===== config.mk =====
export PLATFORM = asap7
export DESIGN_NAME = mfp_ahb_move_fifo_flat
export DESIGN_NICKNAME = d
export VERILOG_FILES = /design/src/rtl/mfp_ahb_move_fifo_pkg.sv /design/src/rtl/mfp_ahb_move_fifo_if.sv /design/src/rtl/mfp_move_fifo.sv /design/src/rtl/mfp_ahb_move_fifo.sv /design/src/flat_wrapper.sv
export SDC_FILE = /design/constraint.sdc
export NUM_CORES = 1
export LEC_CHECK = 0
export ABC_CLOCK_PERIOD_IN_PS = 760
export BUFFER_PORTS_ARGS = -buffer_cell BUFx2_ASAP7_75t_R
export CORE_ASPECT_RATIO = 1.75
export CORE_MARGIN = 1.2
export CORE_UTILIZATION = 64
export CORNER = TC
export DETAILED_ROUTE_END_ITERATION = 12
export GPL_TIMING_DRIVEN = 1
export PLACE_DENSITY = 0.95
export SLEW_MARGIN = 10
export SYNTH_ARGS = -nofsm -noshare
export SYNTH_HDL_FRONTEND = slang
export SYNTH_SLANG_ARGS = --single-unit

===== constraint.sdc =====
# times in ps, capacitances in fF
create_clock -name HCLK -period 760 [get_ports HCLK]
set_clock_uncertainty 5 [all_clocks]
set_input_delay 76 -clock HCLK [delete_from_list [all_inputs] [get_ports HCLK]]
set_output_delay 76 -clock HCLK [all_outputs]
set_load 2 [all_outputs]

===== src/rtl/mfp_ahb_move_fifo_pkg.sv =====
// Shared constants for the AHB move FIFO: bus addresses, register map,
// move-code fields and the address-phase bundle.
package mfp_ahb_move_fifo_pkg;

  localparam logic [31:0] H_MVF_MOVE   = 32'h1f90_0000;
  localparam logic [31:0] H_MVF_STATUS = 32'h1f90_0004;
  localparam logic [31:0] H_MVF_CTRL   = 32'h1f90_0008;
  localparam logic [31:0] H_MVF_EXEC   = 32'h1f90_000C;

  typedef enum logic [1:0] {
    REG_MOVE   = 2'd0,
    REG_STATUS = 2'd1,
    REG_CTRL   = 2'd2,
    REG_EXEC   = 2'd3
  } reg_sel_e;

  localparam int MV_FACE_LSB = 2;
  localparam int MV_FACE_W   = 3;
  localparam int MV_TURN_LSB = 0;
  localparam int MV_TURN_W   = 2;

  localparam logic [1:0] TURN_CW  = 2'd1;
  localparam logic [1:0] TURN_CCW = 2'd2;
  localparam logic [1:0] TURN_180 = 2'd3;

  localparam int ST_EMPTY   = 0;
  localparam int ST_FULL    = 1;
  localparam int ST_OVF     = 2;
  localparam int ST_CNT_LSB = 8;

  localparam int CTRL_FLUSH   = 0;
  localparam int CTRL_CLR_OVF = 1;
  localparam int CTRL_IE      = 2;

  typedef struct packed {
    logic     vld;
    logic     wr;
    reg_sel_e sel;
  } ahb_ap_t;

  function automatic logic [4:0] mv_code(
    input logic [MV_FACE_W-1:0] face,
    input logic [MV_TURN_W-1:0] turn
  );
    return {face, turn};
  endfunction

endpackage


===== src/rtl/mfp_ahb_move_fifo_if.sv =====
// AHB-lite slave signals plus the move stream to the rotation engine.
interface mfp_ahb_move_fifo_if #(
  parameter int MOVE_W = 5
);

  logic [31:0]       HADDR;
  logic [1:0]        HTRANS;
  logic [31:0]       HWDATA;
  logic              HWRITE;
  logic              HSEL;
  logic [31:0]       HRDATA;
  logic [MOVE_W-1:0] MV_DATA;
  logic              MV_VALID;
  logic              MV_READY;
  logic              IRQ_EMPTY;

  modport slave (
    input  HADDR, HTRANS, HWDATA, HWRITE, HSEL,
    input  MV_READY,
    output HRDATA, MV_DATA, MV_VALID, IRQ_EMPTY
  );

  modport master (
    output HADDR, HTRANS, HWDATA, HWRITE, HSEL,
    output MV_READY,
    input  HRDATA, MV_DATA, MV_VALID, IRQ_EMPTY
  );

endinterface


===== src/rtl/mfp_move_fifo.sv =====
// Generic synchronous FIFO with push/pop/flush and occupancy outputs.
// Also exposes the entry behind the head for look-ahead reads.
module mfp_move_fifo #(
  parameter int DEPTH = 16,
  parameter int WIDTH = 5,
  localparam int AW = $clog2(DEPTH),
  localparam int CW = AW + 1
) (
  input  logic             clk,
  input  logic             rst_n,
  input  logic             push,
  input  logic             pop,
  input  logic             flush,
  input  logic [WIDTH-1:0] wdata,
  output logic [WIDTH-1:0] head,
  output logic [WIDTH-1:0] next,
  output logic [CW-1:0]    count,
  output logic             full,
  output logic             empty
);

  logic [WIDTH-1:0] mem [DEPTH];
  logic [AW-1:0]    wr_ptr;
  logic [AW-1:0]    rd_ptr;
  logic [AW-1:0]    rd_ptr_n;
  logic [CW-1:0]    cnt;
  logic             do_push;
  logic             do_pop;

  assign empty    = (cnt == '0);
  assign full     = (cnt == CW'(DEPTH));
  assign count    = cnt;
  assign rd_ptr_n = rd_ptr + AW'(1);

  // flush beats both ports; a full FIFO still accepts when it pops
  assign do_pop  = pop & ~empty & ~flush;
  assign do_push = push & ~flush & (~full | do_pop);

  always_ff @(posedge clk or negedge rst_n) begin
    if (!rst_n) begin
      wr_ptr <= '0;
      rd_ptr <= '0;
      cnt    <= '0;
    end else if (flush) begin
      wr_ptr <= '0;
      rd_ptr <= '0;
      cnt    <= '0;
    end else begin
      if (do_push) wr_ptr <= wr_ptr + AW'(1);
      if (do_pop)  rd_ptr <= rd_ptr_n;
      cnt <= cnt + CW'(do_push) - CW'(do_pop);
    end
  end

  always_ff @(posedge clk) begin
    if (do_push) mem[wr_ptr] <= wdata;
  end

  assign head = empty ? '0 : mem[rd_ptr];
  assign next = mem[rd_ptr_n];

endmodule


===== src/rtl/mfp_ahb_move_fifo.sv =====
// AHB-lite wrapper around the move FIFO: address-phase capture,
// CTRL/EXEC/overflow registers and registered read data.
module mfp_ahb_move_fifo
  import mfp_ahb_move_fifo_pkg::*;
#(
  parameter int DEPTH  = 16,
  parameter int MOVE_W = 5
) (
  input  logic                 HCLK,
  input  logic                 HRESETn,
  mfp_ahb_move_fifo_if.slave   bus
);

  localparam int AW = $clog2(DEPTH);
  localparam int CW = AW + 1;

  ahb_ap_t           ap;
  logic              ap_hit;
  reg_sel_e          rsel;
  logic              wr_move;
  logic              wr_ctrl;
  logic              wr_exec;
  logic              flush;
  logic              pop;

  logic [MOVE_W-1:0] f_head;
  logic [MOVE_W-1:0] f_next;
  logic [CW-1:0]     f_count;
  logic              f_full;
  logic              f_empty;

  logic              ovf;
  logic              ie;
  logic              irq;
  logic [15:0]       exec_cnt;
  logic [31:0]       hrdata;

  logic [CW-1:0]     cnt_rd;
  logic [MOVE_W-1:0] head_rd;
  logic [15:0]       exec_rd;
  logic [31:0]       rd_nxt;
  logic              unused_ok;

  assign ap_hit = bus.HSEL & bus.HTRANS[1];
  assign rsel   = reg_sel_e'(bus.HADDR[3:2]);

  always_ff @(posedge HCLK or negedge HRESETn) begin
    if (!HRESETn) begin
      ap <= '0;
    end else begin
      ap.vld <= ap_hit;
      ap.wr  <= bus.HWRITE;
      ap.sel <= rsel;
    end
  end

  assign wr_move = ap.vld & ap.wr & (ap.sel == REG_MOVE);
  assign wr_ctrl = ap.vld & ap.wr & (ap.sel == REG_CTRL);
  assign wr_exec = ap.vld & ap.wr & (ap.sel == REG_EXEC);
  assign flush   = wr_ctrl & bus.HWDATA[CTRL_FLUSH];
  assign pop     = ~f_empty & bus.MV_READY & ~flush;

  mfp_move_fifo #(
    .DEPTH (DEPTH),
    .WIDTH (MOVE_W)
  ) u_fifo (
    .clk   (HCLK),
    .rst_n (HRESETn),
    .push  (wr_move),
    .pop   (pop),
    .flush (flush),
    .wdata (bus.HWDATA[MOVE_W-1:0]),
    .head  (f_head),
    .next  (f_next),
    .count (f_count),
    .full  (f_full),
    .empty (f_empty)
  );

  always_ff @(posedge HCLK or negedge HRESETn) begin
    if (!HRESETn) begin
      ovf      <= 1'b0;
      ie       <= 1'b0;
      irq      <= 1'b0;
      exec_cnt <= '0;
    end else begin
      if (wr_move & f_full & ~pop)
        ovf <= 1'b1;
      else if (wr_ctrl & bus.HWDATA[CTRL_CLR_OVF])
        ovf <= 1'b0;
      if (wr_ctrl)
        ie <= bus.HWDATA[CTRL_IE];
      if (wr_exec)
        exec_cnt <= '0;
      else if (pop)
        exec_cnt <= exec_cnt + 16'd1;
      irq <= f_empty & ie;
    end
  end

  // read view: this cycle's pop applied, the pending data-phase write not yet
  assign cnt_rd  = f_count - CW'(pop);
  assign head_rd = (cnt_rd == '0) ? '0 : (pop ? f_next : f_head);
  assign exec_rd = exec_cnt + 16'(pop);

  always_comb begin
    rd_nxt = '0;
    unique case (rsel)
      REG_MOVE: rd_nxt = 32'(head_rd);
      REG_STATUS: begin
        rd_nxt[ST_EMPTY]          = (cnt_rd == '0);
        rd_nxt[ST_FULL]           = (cnt_rd == CW'(DEPTH));
        rd_nxt[ST_OVF]            = ovf;
        rd_nxt[ST_CNT_LSB +: 8]   = 8'(cnt_rd);
      end
      REG_CTRL: rd_nxt[CTRL_IE]  = ie;
      REG_EXEC: rd_nxt[15:0]     = exec_rd;
    endcase
  end

  always_ff @(posedge HCLK or negedge HRESETn) begin
    if (!HRESETn)
      hrdata <= '0;
    else if (ap_hit & ~bus.HWRITE)
      hrdata <= rd_nxt;
  end

  assign bus.HRDATA    = hrdata;
  assign bus.MV_DATA   = f_head;
  assign bus.MV_VALID  = ~f_empty;
  assign bus.IRQ_EMPTY = irq;

  assign unused_ok = ^{bus.HADDR[31:4], bus.HADDR[1:0],
                       bus.HTRANS[0], bus.HWDATA[31:MOVE_W]};

endmodule


===== src/flat_wrapper.sv =====
// flat-port wrapper written by rule: the top's interface ports become plain ports
module mfp_ahb_move_fifo_flat import mfp_ahb_move_fifo_pkg::*;
#(
  parameter int DEPTH  = 16,
  parameter int MOVE_W = 5
)
  (HCLK, HRESETn, bus_HADDR, bus_HTRANS, bus_HWDATA, bus_HWRITE, bus_HSEL, bus_MV_READY, bus_HRDATA, bus_MV_DATA, bus_MV_VALID, bus_IRQ_EMPTY);
  mfp_ahb_move_fifo_if #(.MOVE_W(MOVE_W)) bus_i ();
  input  logic HCLK;
  input  logic HRESETn;
  input wire logic [$bits(bus_i.HADDR)-1:0] bus_HADDR;
  input wire logic [$bits(bus_i.HTRANS)-1:0] bus_HTRANS;
  input wire logic [$bits(bus_i.HWDATA)-1:0] bus_HWDATA;
  input wire logic [$bits(bus_i.HWRITE)-1:0] bus_HWRITE;
  input wire logic [$bits(bus_i.HSEL)-1:0] bus_HSEL;
  input wire logic [$bits(bus_i.MV_READY)-1:0] bus_MV_READY;
  output wire logic [$bits(bus_i.HRDATA)-1:0] bus_HRDATA;
  output wire logic [$bits(bus_i.MV_DATA)-1:0] bus_MV_DATA;
  output wire logic [$bits(bus_i.MV_VALID)-1:0] bus_MV_VALID;
  output wire logic [$bits(bus_i.IRQ_EMPTY)-1:0] bus_IRQ_EMPTY;
  assign bus_i.HADDR = bus_HADDR;
  assign bus_i.HTRANS = bus_HTRANS;
  assign bus_i.HWDATA = bus_HWDATA;
  assign bus_i.HWRITE = bus_HWRITE;
  assign bus_i.HSEL = bus_HSEL;
  assign bus_i.MV_READY = bus_MV_READY;
  assign bus_HRDATA = bus_i.HRDATA;
  assign bus_MV_DATA = bus_i.MV_DATA;
  assign bus_MV_VALID = bus_i.MV_VALID;
  assign bus_IRQ_EMPTY = bus_i.IRQ_EMPTY;
  mfp_ahb_move_fifo #(.DEPTH(DEPTH), .MOVE_W(MOVE_W)) u_core (.HCLK(HCLK), .HRESETn(HRESETn), .bus(bus_i));
endmodule

==> results of run 1 <==
-- per-stage QoR --
step                      std cells  utilization (%)
after floorplan                 925                -
after global placement         1022             67.8
after detailed placement       1022             67.8
after CTS                      1057             71.2
after global routing           1058             71.2
final                          1058             71.2
-- kinds of logic after synthesis --
kind of cell             after synthesis  share of synthesized area [%]
AO/OA/AOI/OAI                        252                           24.3
XOR/XNOR                              28                           4.01
adder cells (fa/ha/maj)                1                          0.182
buffers and inverters                146                           7.66
flip-flops                           132                           38.4
other                                  2                         0.0780
AND/OR/NAND/NOR                      298                           25.4
-- metal layers --
layer	track usage, %	wire length [um]	vias up	part of all wire, %
M7	0	0	-	0
M5	4.19	109	2	4.5
M6	0	1	0	0.041
M1	-	-	3016	-
M4	2.56	234	96	9.6
M2	21.7	679	4413	28
M3	29.1	1420	649	58
-- worst paths after layout --
path                                               from                 endpoint  slack, ps
worst min register to register    u_core.bus.HRDATA[14]    u_core.bus.HRDATA[14]         53
max in group asynchronous                       HRESETn       u_core.exec_cnt[4]        674
worst max register to register  u_core.u_fifo.rd_ptr[0]     u_core.bus.HRDATA[1]        263
min in group asynchronous                       HRESETn  u_core.u_fifo.wr_ptr[0]         14
worst max-delay path            u_core.u_fifo.rd_ptr[0]           bus_MV_DATA[0]        140
worst min-delay path                      bus_HTRANS[1]             u_core.ap[3]          8
-- power by group through the flow --
stage / Combinational (mW) / Sequential [mW] / Clock [mW]
2_1_floorplan: 0.416 / 0.279 / 0
3_3_place_gp: 0.437 / 0.299 / 0
3_5_place_dp: 0.441 / 0.300 / 0
4_1_cts: 0.443 / 0.296 / 0.222
5_1_grt: 0.463 / 0.299 / 0.229
6_report: 0.451 / 0.297 / 0.223
-- layout by cell type (no fill, tap or decap), types with 4 or more instances in the layout --
cell type,count
INVx3,5
TIEHIx1,52
AND3x1,26
BUFx3,4
AND5x1,5
BUFx2,39
TIELOx1,16
AND2x2,50
OAI21x1,6
AO32x1,9
OA211x2,49
XNOR2x2,19
OA21x2,42
BUFx10,16
XOR2x2,9
AND5x2,8
NAND2x1,62
INVx1,74
AOI21x1,10
OR3x1,30
OA22x2,4
AO221x1,11
AO21x1,102
AND4x1,8
INVx5,4
OR5x1,8
DFFHQNx1,80
DFFASRHQNx1,52
NOR2x1,79
OR2x2,10
OR4x1,10
-- area by class of cell --
type                            count  area, um^2  share of cell area (%)
Clock inverter                     12        1.12                   0.918
Tie cell                           68        2.97                    2.43
Tap cell                          128        3.73                    3.05
Inverter                           75        3.30                    2.70
Multi-Input combinational cell    579        60.4                    49.4
Sequential cell                   132        43.0                    35.2
Timing Repair Buffer               44        3.34                    2.73
Clock buffer                       20        4.36                    3.57
-- registers in the layout (all words and copies together) (netlist names) --
name	flops
u_core.bus.HRDATA	16
u_core.u_fifo.rd_ptr	4
u_core.exec_cnt	16
u_core.u_fifo.count	5
u_core.ap	4
u_core.ovf	1
u_core.u_fifo.mem	80
u_core.ie	1
u_core.u_fifo.wr_ptr	4
u_core.bus.IRQ_EMPTY	1
-- worst max-delay path, stage by stage, from the launching register on --
cell and delay [ps]:
DFFASRHQNx1 126, INVx2 96, OA211x2 77, OR3x1 30, OA211x2 36, AO21x1 29
AND2x2 25, BUFx2 22
-- repair_timing --
action / in CTS / in global routing
endpoints found under the hold margin: 3 / 1
gates resized for setup: 0 / 0
hold buffers: 3 / 1
setup buffers: 0 / 0
==> results.json, run 1 <==
{
  "status": "completed",
  "overflow": 0,
  "power_switching_mw": 0.364,
  "vias": 8176,
  "critPathMaxFanout": 37,
  "num-nets-final": 989,
  "fin_crit_ps": 620,
  "fin_area_um2": 122,
  "clockRootBuffer": "BUFx4",
  "synth.area.top_cells": "DFFHQNx1 21%, DFFASRHQNx1 18%, AO21x1 8.0%, NOR2x1 6.2%, OA211x2 5.1%",
  "floorplan.initialDensity_pct": 65.3,
  "avgSynthCellArea_um2": 0.131,
  "avgViaCountPerCell": 7.73,
  "synth_top_area_share_pct": 20.8,
  "hold_slack_ps": 8.03,
  "layout_setup_ws_ps": 140,
  "cts.path.max_buffers": 2,
  "portBuffers": 35,
  "drv_cap": 0,
  "p_int_mw": 0.606,
  "die_w_um": 12.4,
  "drt.antenna.violating_nets": 0,
  "synthCells": 859,
  "arrival_ps": 539,
  "final_max_slew_viol_count": 0,
  "crit_required_ps": 679,
  "pwr-share-comb_pct": 46.5,
  "hp-class": "in2reg",
  "irDropWorstVdd_v": 0.00395,
  "reg2regPathDepth": 7,
  "ys_types": 44,
  "core_um2": 172,
  "rsz0062_at_grt": "false",
  "cts_sinks": 132,
  "ys_top_cells_by_count": "102 x AO21x1, 80 x DFFHQNx1, 79 x NOR2x1",
  "nFillCells": 745,
  "die_area_um2": 247,
  "finalSetupViolations": 0,
  "cts_tree": "built",
  "place_hpwl_um": 1750,
  "clk_pin_slew_ps": 16,
  "wirelength_um": 2440,
  "finalHoldViolCount": 0,
  "synthFlopType": "DFFHQNx1",
  "synth_top_area_cell": "DFFHQNx1",
  "synth_area_um2": 112,
  "drc_errors": 0,
  "grt_pass1_vias": 7348,
  "grt_pass1_wl_um": 3740,
  "htree_num_levels": 4,
  "ys.warnings.count": 1,
  "p_leak_nw": 96.1,
  "drtIter0Drc": 253,
  "end_kind": "primary output",
  "power_frac_seq_pct": 30.6,
  "place_congestion": 0.644,
  "synthArstFlopShare_pct": 39.4,
  "postPlaceCellArea_um2": 116,
  "yosysMostFrequentCell": "AO21x1",
  "ios": 110,
  "worst_pin_slew_ps": 226,
  "fmax_mhz": 1610,
  "whs_path_depth": 2,
  "num_antenna_cells": 0,
  "critPathKind": "reg2out",
  "grtUsageTotal_pct": 12.1,
  "power.density_nw_per_um2": 7940,
  "startpoint_type": "register",
  "ys_ff_latch": 132,
  "routedWlPerCell_um": 2.31,
  "clkLatencyLatePin_ps": 86,
  "die_h_um": 19.9,
  "area_growth_pct": 9.05,
  "synth_seq_area_share_pct": 38.4,
  "power.total_mw": 0.970,
  "cts_buffers": 17,
  "relSlewSlack_pct": 29.4,
  "drt_first_pass_iters": 4,
  "period_share_pct": 81.6,
  "dp_slack_ps": 242,
  "tns_ps": 0,
  "std_cell_rows": 64,
  "power_frac_clock_pct": 22.9,
  "drive_gt1_share_pct": 29.7,
  "swShare_pct": 37.5,
  "grt_max_degree": 103
}
Power figures use the tool's default switching activity.
==> inputs of run 2 (changes only) <==
--- a/config.mk
+++ b/config.mk
@@ -5,15 +5,15 @@
 export SDC_FILE = /design/constraint.sdc
 export NUM_CORES = 1
 export LEC_CHECK = 0
-export ABC_CLOCK_PERIOD_IN_PS = 760
+export ABC_CLOCK_PERIOD_IN_PS = 600
 export BUFFER_PORTS_ARGS = -buffer_cell BUFx2_ASAP7_75t_R
 export CORE_ASPECT_RATIO = 1.75
 export CORE_MARGIN = 1.2
-export CORE_UTILIZATION = 64
+export CORE_UTILIZATION = 59
 export CORNER = TC
 export DETAILED_ROUTE_END_ITERATION = 12
 export GPL_TIMING_DRIVEN = 1
-export PLACE_DENSITY = 0.95
+export PLACE_DENSITY = 0.93
 export SLEW_MARGIN = 10
 export SYNTH_ARGS = -nofsm -noshare
 export SYNTH_HDL_FRONTEND = slang
==> constraint.sdc (replaced) <==
# times in ps, capacitances in fF
create_clock -name HCLK -period 600 [get_ports HCLK]
set_clock_uncertainty 5 [all_clocks]
set_input_delay 60 -clock HCLK [delete_from_list [all_inputs] [get_ports HCLK]]
set_output_delay 60 -clock HCLK [all_outputs]
set_load 2 [all_outputs]
==> run 2 against run 1 <==
Compared with the run above:
- final cell count grew 0.76%
- sequential power grew 26%
- sequential share of layout area shrank 0.30 points
- via count is essentially flat
- non-clock buffer count grew 4
- global-route usage shrank 1.3 points
- combinational power grew 26%
- flip-flop and latch count is the same
- cell area grew 0.85%
- first-iteration DRC count shrank 17%
- wire length shrank 2.1%
==> results.json, run 2 (synthesis results as in run 1) <==
{
  "status": "completed",
  "power.density_nw_per_um2": 10100,
  "cp_cell_sequence": "BUFx6f -> NOR2x1 -> AO32x1 -> AO21x1 -> OR4x1 -> NAND2x1 -> BUFx2",
  "routedWlPerCell_um": 2.24,
  "p_leak_nw": 97.2,
  "clockRootBuffer": "BUFx4",
  "cts_setup_buffers": 0,
  "largest_reg_flops": 80,
  "dp.cells": 1026,
  "drtIter0Drc": 210,
  "cts_tree": "built",
  "std_cell_rows": 66,
  "rsz0062_at_grt": "false",
  "r2r_start": "u_core.u_fifo.rd_ptr[1]",
  "drv_cap": 0,
  "critPathMaxFanout": 102,
  "grt_max_degree": 103,
  "post-route-util_pct": 66.7,
  "drc_errors": 0,
  "cts.path.max_buffers": 2,
  "min_from": "bus_HWRITE",
  "fmax_mhz": 1810,
  "worst_pin_slew_ps": 231,
  "cts_resized": 0,
  "wl_m3_um": 1400,
  "hold_slack_ps": 6.68,
  "layout_setup_ws_ps": 46.1,
  "irDropWorstVdd_v": 0.00675,
  "arrival_ps": 489,
  "wirelength_um": 2390,
  "drt_first_pass_iters": 4,
  "whs_path_depth": 3,
  "top_register": "u_core.u_fifo.mem",
  "relSlewSlack_pct": 27.9,
  "portBuffers": 35,
  "critPathKind": "reg2out",
  "die_area_um2": 265,
  "grtUsageTotal_pct": 10.8,
  "htree_num_levels": 4,
  "hold_end": "u_core.ap[2]",
  "drt.antenna.violating_nets": 0,
  "cts_buffers": 17,
  "core_um2": 185,
  "clk_pin_slew_ps": 16,
  "final_common_cell": "AO21x1",
  "place_hpwl_um": 1730,
  "crit_required_ps": 535,
  "area_growth_pct": 9.97,
  "ios": 110,
  "cts_sinks": 132,
  "grt_pass1_wl_um": 3650,
  "nFillCells": 808,
  "place_congestion": 0.602,
  "avgViaCountPerCell": 7.68,
  "vias": 8183,
  "num-nets-final": 993,
  "finalSetupViolations": 0,
  "overflow": 0,
  "die_h_um": 20.6,
  "finalHoldViolCount": 0,
  "num_antenna_cells": 0,
  "dp_slack_ps": 150,
  "rr_endpoint": "u_core.bus.HRDATA[4]",
  "period_share_pct": 92.3,
  "critPathMaxStageDelay_ps": 87,
  "cp_slowest_cell": "NOR2x1",
  "wl_m2_um": 678,
  "rrSetupSlack_ps": 128,
  "clkLatencyLatePin_ps": 88,
  "final_max_slew_viol_count": 0,
  "layout_common_cells": "102 x AO21x1, 80 x DFFHQNx1, 79 x NOR2x1, 74 x INVx1, 62 x NAND2x1",
  "final_cells": 1066,
  "floorplan.initialDensity_pct": 60.7,
  "fin_crit_ps": 554,
  "end_kind": "primary output",
  "tns_ps": 0,
  "grt_pass1_vias": 7135,
  "drive_gt1_share_pct": 30.0,
  "die_w_um": 12.8,
  "m4_length_um": 231,
  "startpoint_type": "register",
  "hp-class": "in2reg",
  "reg2regPathDepth": 8
}
==> run 2: worst max-delay path by stage <==
stage	start	endpoint	depth (start not counted)
2_1_floorplan	u_core.u_fifo.count[3]	u_core.u_fifo.count[4]	10
3_3_place_gp	bus_HWDATA[0]	u_core.u_fifo.count[4]	11
3_5_place_dp	bus_HWDATA[0]	u_core.u_fifo.count[4]	11
4_1_cts	u_core.u_fifo.rd_ptr[0]	bus_MV_DATA[0]	7
5_1_grt	u_core.u_fifo.rd_ptr[1]	bus_MV_DATA[3]	7
6_report	u_core.u_fifo.rd_ptr[1]	bus_MV_DATA[3]	7
==> run 2: what timing repair did <==
action | CTS | global route
endpoints found under the hold margin | 4 | 0
hold buffers | 8 | 0
setup endpoints to repair | 0 | 0
==> run 2: power breakdown <==
group | internal, mW | switching [mW]
logic | 0.290 | 0.279
clock network | 0.183 | 0.119
registers | 0.315 | 0.0598
==> run 2: stage by stage <==
step | area, um^2 | power [mW]
detailed placement | 117 | 0.940
CTS | 123 | 1.24
global placement | 117 | 0.934
global route | 123 | 1.27
finish | 123 | 1.25
floorplan | 115 | 0.881
==> run 2: critical path, delay by kind of cell (launching register included) <==
kind | cells | cell delay [ps]
flip-flops | 1 | 63
AND/OR/NAND/NOR | 3 | 147
AO/OA/AOI/OAI | 2 | 76
buffers and inverters | 2 | 70
==> run 2: area by class of cell <==
cell class / instances / area [um^2] / area share (%)
inverters: 75 / 3.30 / 2.67
repair buffers: 48 / 3.63 / 2.94
clock inverters: 11 / 1.22 / 0.993
well taps: 132 / 3.85 / 3.12
flip-flops and latches: 132 / 43.0 / 34.9
tie cells: 68 / 2.97 / 2.41
clock buffers: 21 / 4.88 / 3.96
multi-input cells: 579 / 60.4 / 49.0
==> run 2: per-layer routing <==
metal,global-route usage (%),vias up,share of wire (%)
M7,0,-,0
M6,0,0,0
M5,3.26,0,3.1
M4,2.03,72,9.7
M3,26.0,625,59
M2,20.2,4462,28
M1,-,3024,-
